`config.mk`:
```
export PLATFORM = ihp-sg13g2
export DESIGN_NAME = shift_sequencer
export DESIGN_NICKNAME = d
export VERILOG_FILES = /design/src/rtl/shift_sequencer.sv
export SDC_FILE = /design/constraint.sdc
export NUM_CORES = 1
export LEC_CHECK = 0
export BUFFER_PORTS_ARGS = -buffer_cell sg13g2_buf_2
export CAP_MARGIN = 25
export CORE_MARGIN = 30
export CORE_UTILIZATION = 40
export CTS_CLUSTER_DIAMETER = 40
export DETAILED_ROUTE_END_ITERATION = 10
export GPL_TIMING_DRIVEN = 0
export HOLD_SLACK_MARGIN = 0.03
export PLACE_DENSITY_LB_ADDON = 0.2
export SLEW_MARGIN = 20
export SYNTH_ARGS = -nofsm -noshare
export SYNTH_HDL_FRONTEND = slang
export SYNTH_SLANG_ARGS = --single-unit
```
`constraint.sdc`:
```
create_clock -name clk -period 1.1 [get_ports clk]
set_clock_uncertainty 0.2 [all_clocks]
set_input_delay 0.11 -clock clk [delete_from_list [all_inputs] [get_ports clk]]
set_output_delay 0.11 -clock clk [all_outputs]
set_load 0.02 [all_outputs]
```
`src/rtl/shift_sequencer.sv`:
```
// Multi-cycle shift controller driving an external single-step shifter, one step per clock.
// Optional SHIFT_SEQ_FLAGS_EN adds registered carry-out (cout) and zero-result (zero) flags.
`timescale 1ns/1ps
module shift_sequencer #(
    parameter int WIDTH = 4,
    parameter int SEL_W = 3
) (
    input  logic             clk,
    input  logic             rst,
    input  logic             start,
    input  logic [SEL_W-1:0] op,
    input  logic [SEL_W-1:0] amount,
    input  logic [WIDTH-1:0] din,
    output logic             busy,
    output logic             done,
    output logic [WIDTH-1:0] dout,
    output logic [WIDTH-1:0] shf_word,
    output logic [SEL_W-1:0] shf_sel,
    input  logic [WIDTH-1:0] shf_result
`ifdef SHIFT_SEQ_FLAGS_EN
    ,
    output logic             cout,
    output logic             zero
`endif
);

    typedef enum logic [1:0] {IDLE, SHIFT, DONE} state_t;

    localparam logic [SEL_W-1:0] SEL_PASS = SEL_W'(0);

    state_t           state, state_nx;
    logic [WIDTH-1:0] work_q, work_nx;
    logic [SEL_W-1:0] op_q, op_nx;
    logic [SEL_W-1:0] count_q, count_nx;
    logic             load_dout;

    assign shf_word = work_q;

    always_comb begin
        state_nx  = state;
        work_nx   = work_q;
        op_nx     = op_q;
        count_nx  = count_q;
        load_dout = 1'b0;
        busy      = 1'b0;
        done      = 1'b0;
        shf_sel   = SEL_PASS;
        case (state)
            IDLE: begin
                if (start) begin
                    work_nx  = din;
                    op_nx    = op;
                    count_nx = amount;
                    if (amount == '0) begin
                        state_nx  = DONE;
                        load_dout = 1'b1;
                    end else begin
                        state_nx = SHIFT;
                    end
                end
            end
            SHIFT: begin
                busy     = 1'b1;
                shf_sel  = op_q;
                work_nx  = shf_result;
                count_nx = count_q - 1'b1;
                if (count_q == SEL_W'(1)) begin
                    state_nx  = DONE;
                    load_dout = 1'b1;
                end
            end
            DONE: begin
                busy     = 1'b1;
                done     = 1'b1;
                state_nx = IDLE;
            end
            default: state_nx = IDLE;
        endcase
    end

`ifdef SHIFT_SEQ_FLAGS_EN
    // Bit leaving the word on the final step; zero when no step was taken.
    logic cout_nx;
    always_comb begin
        cout_nx = 1'b0;
        if (state == SHIFT) begin
            case (op_q)
                SEL_W'(1), SEL_W'(3):            cout_nx = work_q[WIDTH-1];
                SEL_W'(2), SEL_W'(4), SEL_W'(5): cout_nx = work_q[0];
                default:                         cout_nx = 1'b0;
            endcase
        end
    end
`endif

    always_ff @(posedge clk) begin
        if (rst) begin
            state   <= IDLE;
            work_q  <= '0;
            op_q    <= '0;
            count_q <= '0;
            dout    <= '0;
`ifdef SHIFT_SEQ_FLAGS_EN
            cout    <= 1'b0;
            zero    <= 1'b0;
`endif
        end else begin
            state   <= state_nx;
            work_q  <= work_nx;
            op_q    <= op_nx;
            count_q <= count_nx;
            if (load_dout) begin
                dout <= work_nx;
`ifdef SHIFT_SEQ_FLAGS_EN
                cout <= cout_nx;
                zero <= (work_nx == '0);
`endif
            end
        end
    end

endmodule

```
After elaboration in Yosys (flattened, before gate mapping)
Index checks and enable logic that the tools add are counted.
- $add $sub $neg: 1
- eq/ne operators: 5
- muxes and demuxes: 15
- reductions and logical operators: 7
- operator list (operator ; count):
    $pmux W4 S2 ; 1
    $mux W2 ; 3
    $mux W3 ; 2
    $pmux W3 S2 ; 1
    $reduce_and A2 Y1 ; 3
    $mux W1 ; 5
    $mux W4 ; 1
    $ne A2 B2 Y1 const B ; 2
    $pmux W2 S2 ; 1
    $eq A3 B1 Y1 const B ; 1
    $logic_not A3 Y1 ; 1
    $sub A3 B1 Y3 const B ; 1
    $eq A2 B1 Y1 const B ; 1
    $eq A2 B2 Y1 const B ; 1
    $logic_not A2 Y1 ; 1
    $pmux W1 S2 ; 1
    $reduce_bool A2 Y1 ; 1
    $reduce_or A2 Y1 ; 1
- bits in registers: 16
- bits of input ports: 17
- output and inout port bits: 13
- word-level logic and storage cells: 33

Depth between registers and ports, before layout
Gate-level depths: netlist (run 1).
- depth in word-level cells: 4
- mapped depth: 6
- depth with buffers taken out: 4

Worst setup path after synthesis (run 1)
Ideal clock, no wire load.
- kind: flip-flop to flip-flop
- start: reg state[1]
- end: reg dout[0]
- setup time: 118 ps
- arrival time: 756 ps
- required time: 782 ps
- setup slack: 26 ps
- stages on the path, launching flop included: 5
- path buffers: 0
- period minus slack after synthesis: 1074 ps
- cells stage by stage: dfrbpq_1 -> nor2b_2 -> and2_1 -> a221oi_1 -> a21o_1
- longest elaborated chain between the ends: 2
- elaborated cells between the ends (all ways): 4
- classes of those cells: eq/ne: 1; mux: 2; reduce/logical: 1
- RTL lines (element ; line ; RTL):
    start, declared ; 31 ; state_t state, state_nx;
    start signal, assigned ; 108 ; state <= state_nx;
    $eq A2 B1 Y1 or $logic_not A2 Y1 (tied branches) ; 48 ; case (state)
    $pmux W4 S2 or $pmux W1 S2 (tied branches) ; 48 ;
    end signal, assigned ; 113 ; dout <= work_nx;
    end, declared ; 16 ; output logic [WIDTH-1:0] dout,
Several ways; a longest one is shown, not always the timed one.
A chain may end at the register's enable or synchronous reset.

Worst setup path in the final report (run 1)
- start: reg state[0]
- end: reg dout[3]
Same word-level chain as after synthesis.

==> run_results.csv, run 1 <==
group,metric,value,unit
clock_network,cts_buffers,5,
drt,vias,1017,
synthesis,synth_warnings,1,
power_and_ir_drop,powerDensity,537,mW/mm^2
outcome,violations,"negative setup slack",
synthesis,avgSynthCellArea,16.3,um^2
floorplan,die_x,124,um
drt,wire_per_inst,24.1,um
critical_path,critPathCaptureType,"register",
floorplan,tap_cells,0,
synthesis,syn-cell-area,0.00163,mm^2
clock_network,numClockSinks,16,
drt,via_per_inst,5.59,
synthesis,syn_inst,100,
global_route,grt_pass1_wl,6430,um
power_and_ir_drop,p_leak,96.4,nW
hold_path,min_path_type,"primary input to register",
global_route,grt_usage,3.83,%
placement,gp_congestion,0.522,
timing,rsz0062_at_grt,"yes",
critical_path,worstPathRequired,970,ps
floorplan,fp-row-count,16,
timing,max_freq,836,MHz
global_route,grt_max_degree,9,
finish,layout_commonest_cell,"buf_2",
critical_path,reg2reg_depth,6,
global_route,overflow,0,
finish,fin_util,68.7,%
floorplan,die-area,0.0153,mm^2
floorplan,die_h,124,um
finish,fin_nets,201,
clock_network,cts_max_path_buffers,2,
timing,worstMarginPinSlew,266,ps
critical_path,setup.worst_path.class,"register to register",
synthesis,ys_types,28,
outcome,outcome,"finished with violations",
power_and_ir_drop,ir_drop,6.21,mV
floorplan,start_util,42.5,%
drt,postRouteAntennaNets,0,
timing,layout_worst_path_cycle_share,109,%
timing,finalWorstSetupSlack,-96.4,ps
finish,drive_above_1_share,31.3,%
critical_path,r2r_slack,-100,ps
run,max_cap_violations,0,
timing,hold_viol,0,
clock_network,insertion_delay,190,ps
finish,syn_to_final_growth,61.6,%
synthesis,ys_seq_area_share,48.1,%
placement,numPortBuffers,29,
floorplan,coreArea,0.00383,mm^2
drt,dr.pass1.iters,4,
critical_path,worstReg2RegEnd,"dout[3]$_SDFFE_PP0P_",
hold_path,hold_path.startpoint,"amount[2]",
drt,wirelength,4390,um
timing,slew_headroom,89.4,%
power_and_ir_drop,power,0.00141,W
finish,num_antenna_cells,0,
global_route,grt_pass1_vias,1014,
global_route,antenna_found_initial,0,
clock_network,clockRootBuffer,"buf_2",
placement,dp_hpwl,3120,um
clock_network,cts.htree.levels,2,
timing,period_minus_slack,1200,ps
hold_path,hold_depth,4,
drt,first_iter_violations,56,
hold_path,hold_end,"state[1]$_SDFFE_PP0P_",
timing,slew_violations,0,
clock_network,cts_tree,"built",
critical_path,arrival,1070,ps
timing,setup_violations,11,
synthesis,synthFlopType,"dfrbpq_1",
critical_path,critPathMaxFanout,4,
finish,nFillCells,189,
floorplan,ios,30,
clock_network,clk_pin_slew,50,ps
timing,tns,-518,ps
timing,drv_fanout,0,
critical_path,start_kind,"register",
synthesis,ys_ff_latch,16,
finish,final_cell_mix,"33 x buf_2, 16 x tiehi, 16 x dlygate4sd3_1, 13 x dfrbpq_1",
critical_path,rr_startpoint,"state[0]$_SDFFE_PP0P_",
drt,drcViolationCount,0,
==> cells in the mapped netlist, types with 2 or more instances <==
cell      instances  area [um^2]
a22oi_1           2         21.7
a21oi_1           7         63.5
a21o_1            5         63.5
o21ai_1           8         72.6
nand2b_1          7         63.5
nand4_1           4         43.5
inv_1            11         59.9
nor2_1            4         29.0
nand2_1           3         21.8
and2_1            5         45.4
dfrbpq_1         16          784
a221oi_1         10          145
or2_1             2         18.1
nor3_1            2         18.1
==> flip-flops by register name, indices dropped and copies added (netlist names) <==
signal and cells:
dout 4, shf_word 4, count_q 3, op_q 3
state 2
==> repair_timing <==
action | 4_1_cts | 5_1_grt
gates cloned | 0 | 0
gates resized for setup | 14 | 14
setup buffers | 13 | 3
pin swaps | 8 | 14
hold buffers | 15 | 1
setup endpoints to repair | 17 | 20
hold endpoints to repair | 16 | 2
==> area by class of cell <==
type | instances | area (um^2) | share of cell area (%)
multi-input cells | 68 | 751 | 28.5
repair buffers | 62 | 797 | 30.3
inverters | 12 | 78.0 | 2.96
tie cells | 16 | 116 | 4.41
plain buffers | 3 | 56.2 | 2.14
clock buffers | 5 | 45.4 | 1.72
flip-flops and latches | 16 | 789 | 30.0
==> worst max path at each step <==
| stage | slack (ps) | endpoint | startpoint |
|---|---|---|---|
| 6_report | -100 | dout[3]$_SDFFE_PP0P_ | state[0]$_SDFFE_PP0P_ |
| 5_1_grt | -150 | dout[3]$_SDFFE_PP0P_ | count_q[1]$_SDFFE_PP0P_ |
| 4_1_cts | -110 | shf_sel[2] | state[0]$_SDFFE_PP0P_ |
| 3_5_place_dp | -270 | op_q[0]$_SDFFE_PP0P_ | state[0]$_SDFFE_PP0P_ |
| 3_3_place_gp | -120 | dout[0]$_SDFFE_PP0P_ | state[1]$_SDFFE_PP0P_ |
| 2_1_floorplan | 30 | dout[0]$_SDFFE_PP0P_ | state[1]$_SDFFE_PP0P_ |
==> cells by family after synthesis <==
group | after synthesis | synth area share (%)
AOI/OAI and AO/OA | 32 | 22.5
and+or+nand+nor | 35 | 21.0
buffers and inverters | 15 | 6.79
muxes | 1 | 1.11
DFF | 16 | 48.1
other | 1 | 0.445
==> through the flow <==
step                      hold slack [ps]  instances  area (um^2)  worst slack, ps
after detailed placement             90.2        146         2020             -271
final                                18.6        182         2630            -96.4
after global placement               79.5        144         2000             -120
after CTS                           -9.79        179         2520             -112
after global routing                 22.0        182         2630             -147
after floorplan                     -37.3        115         1740             26.1
==> layer usage <==
layer	vias to the layer above	GRT usage, %	share of wire [%]	wire length [um]
Metal5	-	0	0	0
Metal4	0	0	2.3	103
Metal3	35	5.71	42	1860
Metal1	521	-	-	-
Metal2	461	10.1	55	2430
==> power breakdown <==
| part | switching (W) | internal, W |
|---|---|---|
| sequential | 0.0000235 | 0.000844 |
| combinational | 0.000143 | 0.000185 |
| clock | 0.000128 | 0.0000897 |
==> critical path, stage by stage (launching register included) <==
cell and delay (ps):
dfrbpq_1 200, buf_8 90, buf_8 70, nand2b_2 40, or3_1 190, a221oi_1 190, a21o_1 110
No activity file was read; power rests on OpenSTA's default activity.
==> inputs of run 2 (changes only) <==
--- a/config.mk
+++ b/config.mk
@@ -5,7 +5,7 @@
 export SDC_FILE = /design/constraint.sdc
 export NUM_CORES = 1
 export LEC_CHECK = 0
-export BUFFER_PORTS_ARGS = -buffer_cell sg13g2_buf_2
+export BUFFER_PORTS_ARGS = -buffer_cell sg13g2_buf_4
 export CAP_MARGIN = 25
 export CORE_MARGIN = 30
 export CORE_UTILIZATION = 40
==> run_results.csv, run 2 (same netlist as run 1, synthesis figures left out) <==
group,metric,value,unit
critical_path,critPathMaxFanout,4,
timing,layout_worst_path_cycle_share,112,%
floorplan,die-area,0.0153,mm^2
finish,drive_above_1_share,34.6,%
global_route,overflow,0,
placement,place_area,0.00217,mm^2
timing,max_freq,810,MHz
clock_network,numClockSinks,16,
finish,num_antenna_cells,0,
power_and_ir_drop,p_leak,94.3,nW
timing,finalWorstSetupSlack,-134,ps
clock_network,cts_max_path_buffers,2,
clock_network,cts_tree,"built",
timing,period_minus_slack,1230,ps
finish,fin_util,73.4,%
timing,setup_violations,10,
floorplan,tap_cells,0,
finish,final_cell_mix,"25 x buf_4, 16 x tiehi, 15 x dlygate4sd3_1, 13 x dfrbpq_1, 11 x buf_8",
critical_path,worstPathRequired,960,ps
placement,gp_congestion,0.521,
timing,drv_fanout,0,
drt,wire_per_inst,25.0,um
drt,dr.pass1.iters,4,
floorplan,ios,30,
clock_network,cts.htree.levels,2,
critical_path,arrival,1090,ps
drt,first_iter_violations,80,
timing,rsz0062_at_grt,"yes",
timing,tns,-832,ps
timing,slew_headroom,89.5,%
global_route,antenna_found_initial,0,
drt,via_per_inst,5.47,
hold_path,min_path_type,"primary input to register",
drt,vias,979,
finish,stdcell_count,179,
floorplan,fp-row-count,16,
hold_path,hold_end,"count_q[1]$_SDFFE_PP0P_",
clock_network,cts_hold_buf,15,
drt,drcViolationCount,0,
critical_path,reg2reg_depth,6,
clock_network,insertion_delay,190,ps
critical_path,rr_startpoint,"state[0]$_SDFFE_PP0P_",
timing,hold_viol,1,
drt,postRouteAntennaNets,0,
clock_network,cts_buffers,5,
hold_path,hold_depth,4,
drt,wirelength,4470,um
global_route,grt_usage,4.01,%
hold_path,hold_path.startpoint,"amount[1]",
floorplan,start_util,42.5,%
placement,dp_hpwl,3170,um
drt,routed-wl-metal3,1910,um
timing,holdWs,-6.91,ps
outcome,violations,"negative hold slack, negative setup slack",
floorplan,coreArea,0.00383,mm^2
critical_path,critPathCaptureType,"register",
finish,layout_commonest_cell,"buf_4",
global_route,grt_pass1_vias,1009,
drt,wl_metal4,174,um
drt,wl_metal2,2370,um
clock_network,clk_pin_slew,60,ps
run,max_cap_violations,0,
power_and_ir_drop,ir_drop,2.69,mV
timing,slew_violations,0,
finish,syn_to_final_growth,72.7,%
clock_network,clockRootBuffer,"buf_2",
critical_path,worstReg2RegEnd,"dout[1]$_SDFFE_PP0P_",
finish,fin_nets,198,
finish,nFillCells,160,
floorplan,die_h,124,um
placement,dp.cells,146,
timing,worstMarginPinSlew,264,ps
placement,numPortBuffers,29,
global_route,grt_pass1_wl,6760,um
critical_path,r2r_slack,-130,ps
outcome,outcome,"finished with violations",
floorplan,die_x,124,um
finish,final_area,0.00281,mm^2
power_and_ir_drop,powerDensity,522,mW/mm^2
critical_path,setup.worst_path.class,"register to register",
critical_path,start_kind,"register",
global_route,grt_max_degree,9,
run 2: cell types whose count changed in the layout (fill, tap and decap cells not counted), moves of 2 or more:
| cell | before | now |
|---|---|---|
| buf_1 | 11 | 5 |
| buf_2 | 33 | 9 |
| buf_8 | 9 | 11 |
| buf_4 | 0 | 25 |
run 2: worst max path at each step:
stage / start / endpoint / slack, ps / depth (start not counted)
finish: state[0]$_SDFFE_PP0P_ / dout[1]$_SDFFE_PP0P_ / -130 / 6
global route: state[0]$_SDFFE_PP0P_ / dout[1]$_SDFFE_PP0P_ / -180 / 6
CTS: state[0]$_SDFFE_PP0P_ / shf_sel[2] / -110 / 6
detailed placement: state[0]$_SDFFE_PP0P_ / op_q[0]$_SDFFE_PP0P_ / -280 / 8
global placement: state[1]$_SDFFE_PP0P_ / dout[0]$_SDFFE_PP0P_ / -120 / 4
floorplan: state[1]$_SDFFE_PP0P_ / dout[0]$_SDFFE_PP0P_ / 30 / 4
run 2: per-layer routing:
metal,track usage (%),up-vias,part of all wire (%)
Metal1,-,517,-
Metal2,10.3,424,53
Metal3,6.23,36,43
Metal4,0,2,3.9
Metal5,0,-,0.16
run 2: repair_timing:
action,in CTS,in global routing
pin swaps,10,15
gates resized for setup,20,13
setup endpoints to repair,17,20
setup buffers,11,2
hold endpoints to repair,16,3
run 2: power breakdown:
group          switching (W)  internal [W]
clock               0.000137     0.0000902
sequential         0.0000238      0.000842
combinational       0.000149      0.000227
run 2: area by class of cell:
type / count / area [um^2] / share of cell area [%]
flip-flops and latches: 16 / 789 / 28.0
plain buffers: 3 / 56.2 / 2.00
repair buffers: 59 / 974 / 34.6
multi-input cells: 68 / 753 / 26.8
tie cells: 16 / 116 / 4.13
clock buffers: 5 / 45.4 / 1.61
inverters: 12 / 79.8 / 2.84
run 2: worst max-delay path, cell delays in order, from the launching register on:
cell and delay (ps):
dfrbpq_1 200, buf_8 90, buf_8 70, nand2b_2 50, or3_1 190, a221oi_1 190, a21o_1 120
run 2: through the flow:
stage          hold WS, ps  power, W  setup slack (ps)
2_1_floorplan        -37.3   0.00101              26.1
3_3_place_gp          74.5   0.00110              -119
3_5_place_dp          80.3   0.00111              -277
4_1_cts              -14.4   0.00143              -105
5_1_grt              -7.38   0.00152              -180
6_report             -6.91   0.00147              -134
==> inputs of run 3 (changes only) <==
--- a/config.mk
+++ b/config.mk
@@ -13,7 +13,7 @@
 export DETAILED_ROUTE_END_ITERATION = 10
 export GPL_TIMING_DRIVEN = 0
 export HOLD_SLACK_MARGIN = 0.03
-export PLACE_DENSITY_LB_ADDON = 0.2
+export PLACE_DENSITY_LB_ADDON = 0.25
 export SLEW_MARGIN = 20
 export SYNTH_ARGS = -nofsm -noshare
 export SYNTH_HDL_FRONTEND = slang
==> run_results.csv, run 3 (same netlist as run 1, synthesis figures left out) <==
group,metric,value,unit
drt,wl_metal4,201,um
drt,first_iter_violations,32,
timing,rsz0062_at_grt,"yes",
finish,syn_to_final_growth,65.9,%
critical_path,start_kind,"register",
power_and_ir_drop,powerDensity,522,mW/mm^2
hold_path,min_path_type,"primary input to register",
clock_network,cts_tree,"built",
placement,dp_slack,-255,ps
clock_network,cts_buffers,5,
global_route,grt_max_degree,9,
global_route,grt_usage,3.96,%
placement,numPortBuffers,29,
floorplan,die_x,124,um
floorplan,die_h,124,um
drt,via_per_inst,5.54,
drt,wl_metal2,2440,um
timing,layout_worst_path_cycle_share,109,%
timing,drv_fanout,0,
critical_path,critPathMaxStageDelay,200,ps
global_route,grt_pass1_vias,1024,
finish,num_antenna_cells,0,
timing,holdWs,4.89,ps
outcome,violations,"negative setup slack",
critical_path,worstPathRequired,970,ps
finish,layout_commonest_cell,"buf_4",
timing,worstMarginPinSlew,231,ps
power_and_ir_drop,power,0.00141,W
finish,final_cell_mix,"26 x buf_4, 16 x tiehi, 14 x dlygate4sd3_1, 13 x buf_2, 13 x dfrbpq_1",
clock_network,numClockSinks,16,
critical_path,critPathMaxFanout,6,
clock_network,cts.htree.levels,2,
finish,nFillCells,171,
clock_network,insertion_delay,180,ps
timing,period_minus_slack,1200,ps
floorplan,coreArea,0.00383,mm^2
finish,drive_above_1_share,34.4,%
timing,hold_viol,0,
timing,finalWorstSetupSlack,-97.1,ps
clock_network,cts_hold_buf,14,
critical_path,critPathCaptureType,"register",
floorplan,fp-row-count,16,
floorplan,ios,30,
timing,max_freq,835,MHz
clock_network,clockRootBuffer,"buf_2",
critical_path,arrival,1060,ps
global_route,overflow,0,
power_and_ir_drop,p_leak,95.9,nW
power_and_ir_drop,ir_drop,4.53,mV
floorplan,die-area,0.0153,mm^2
drt,postRouteAntennaNets,0,
drt,routed-wl-metal3,1740,um
timing,slew_headroom,90.8,%
drt,drcViolationCount,0,
clock_network,cts_max_path_buffers,2,
finish,fin_nets,202,
outcome,outcome,"finished with violations",
placement,gp_congestion,0.519,
critical_path,cpMaxStageDelayCell,"dfrbpq_1",
drt,wirelength,4390,um
run,max_cap_violations,0,
timing,slew_violations,0,
critical_path,setup.worst_path.class,"register to register",
global_route,grt_pass1_wl,6800,um
placement,dp_hpwl,3110,um
drt,dr.pass1.iters,4,
floorplan,tap_cells,0,
drt,wire_per_inst,24.0,um
global_route,antenna_found_initial,0,
critical_path,path_cells,"buf_8 > buf_1 > o21ai_1 > buf_2 > a221oi_1 > a21o_1",
timing,setup_violations,14,
drt,vias,1014,
floorplan,start_util,42.5,%
clock_network,clk_pin_slew,50,ps
==> run 3: cell count changes in the layout (fill, tap and decap cells not counted), sizes merged <==
cell / delta
buf: +5
dlygate4sd3: -1
==> run 3: cell type report <==
type	count	area (um^2)	area share, %
flip-flops and latches	16	789	29.2
clock buffers	5	45.4	1.68
inverters	12	79.8	2.95
repair buffers	63	865	32.0
tie cells	16	116	4.30
plain buffers	3	41.7	1.54
multi-input cells	68	766	28.3
==> run 3: metal layers <==
metal	part of all wire (%)	vias to the layer above	global-route usage, %
Metal3	40	42	6.09
Metal2	56	447	10.2
Metal4	4.6	0	0
Metal1	-	525	-
Metal5	0	-	0
==> run 3: repair_timing <==
| item | in CTS | in global routing |
|---|---|---|
| endpoints found under the setup margin | 17 | 19 |
| hold endpoints to repair | 16 | 3 |
| pin swaps | 14 | 12 |
| gates resized for setup | 19 | 9 |
| setup buffers | 28 | 3 |
==> run 3: worst paths after layout <==
check	start	end	slack (ps)	cells after the start
max	state[0]$_SDFFE_PP0P_	dout[0]$_SDFFE_PP0P_	-100	6
min	amount[1]	count_q[1]$_SDFFE_PP0P_	5	4
max reg2reg	state[0]$_SDFFE_PP0P_	dout[0]$_SDFFE_PP0P_	-100	6
min reg2reg	state[1]$_SDFFE_PP0P_	state[1]$_SDFFE_PP0P_	100	1
==> run 3: critical path: cells and delay by family, from the launching register on <==
| kind | cells | cell delay (ps) |
|---|---|---|
| AO/OA/AOI/OAI | 3 | 380 |
| buffers and inverters | 3 | 310 |
| flip-flops | 1 | 200 |
==> run 3: per-stage QoR <==
step | TNS (ps) | utilization (%) | instances | cell area, um^2
6_report | -607 | 70.5 | 183 | 2700
5_1_grt | -1510 | 70.5 | 183 | 2700
3_3_place_gp | -723 | 56.3 | 144 | 2160
2_1_floorplan | 0 | - | 115 | 1740
4_1_cts | -976 | 69.6 | 182 | 2670
3_5_place_dp | -2430 | 56.7 | 146 | 2170
==> run 3: where the power goes <==
group | switching, W | total (W) | internal [W]
sequential | 0.0000208 | 0.000864 | 0.000843
clock | 0.000126 | 0.000216 | 0.0000898
combinational | 0.000147 | 0.000332 | 0.000185
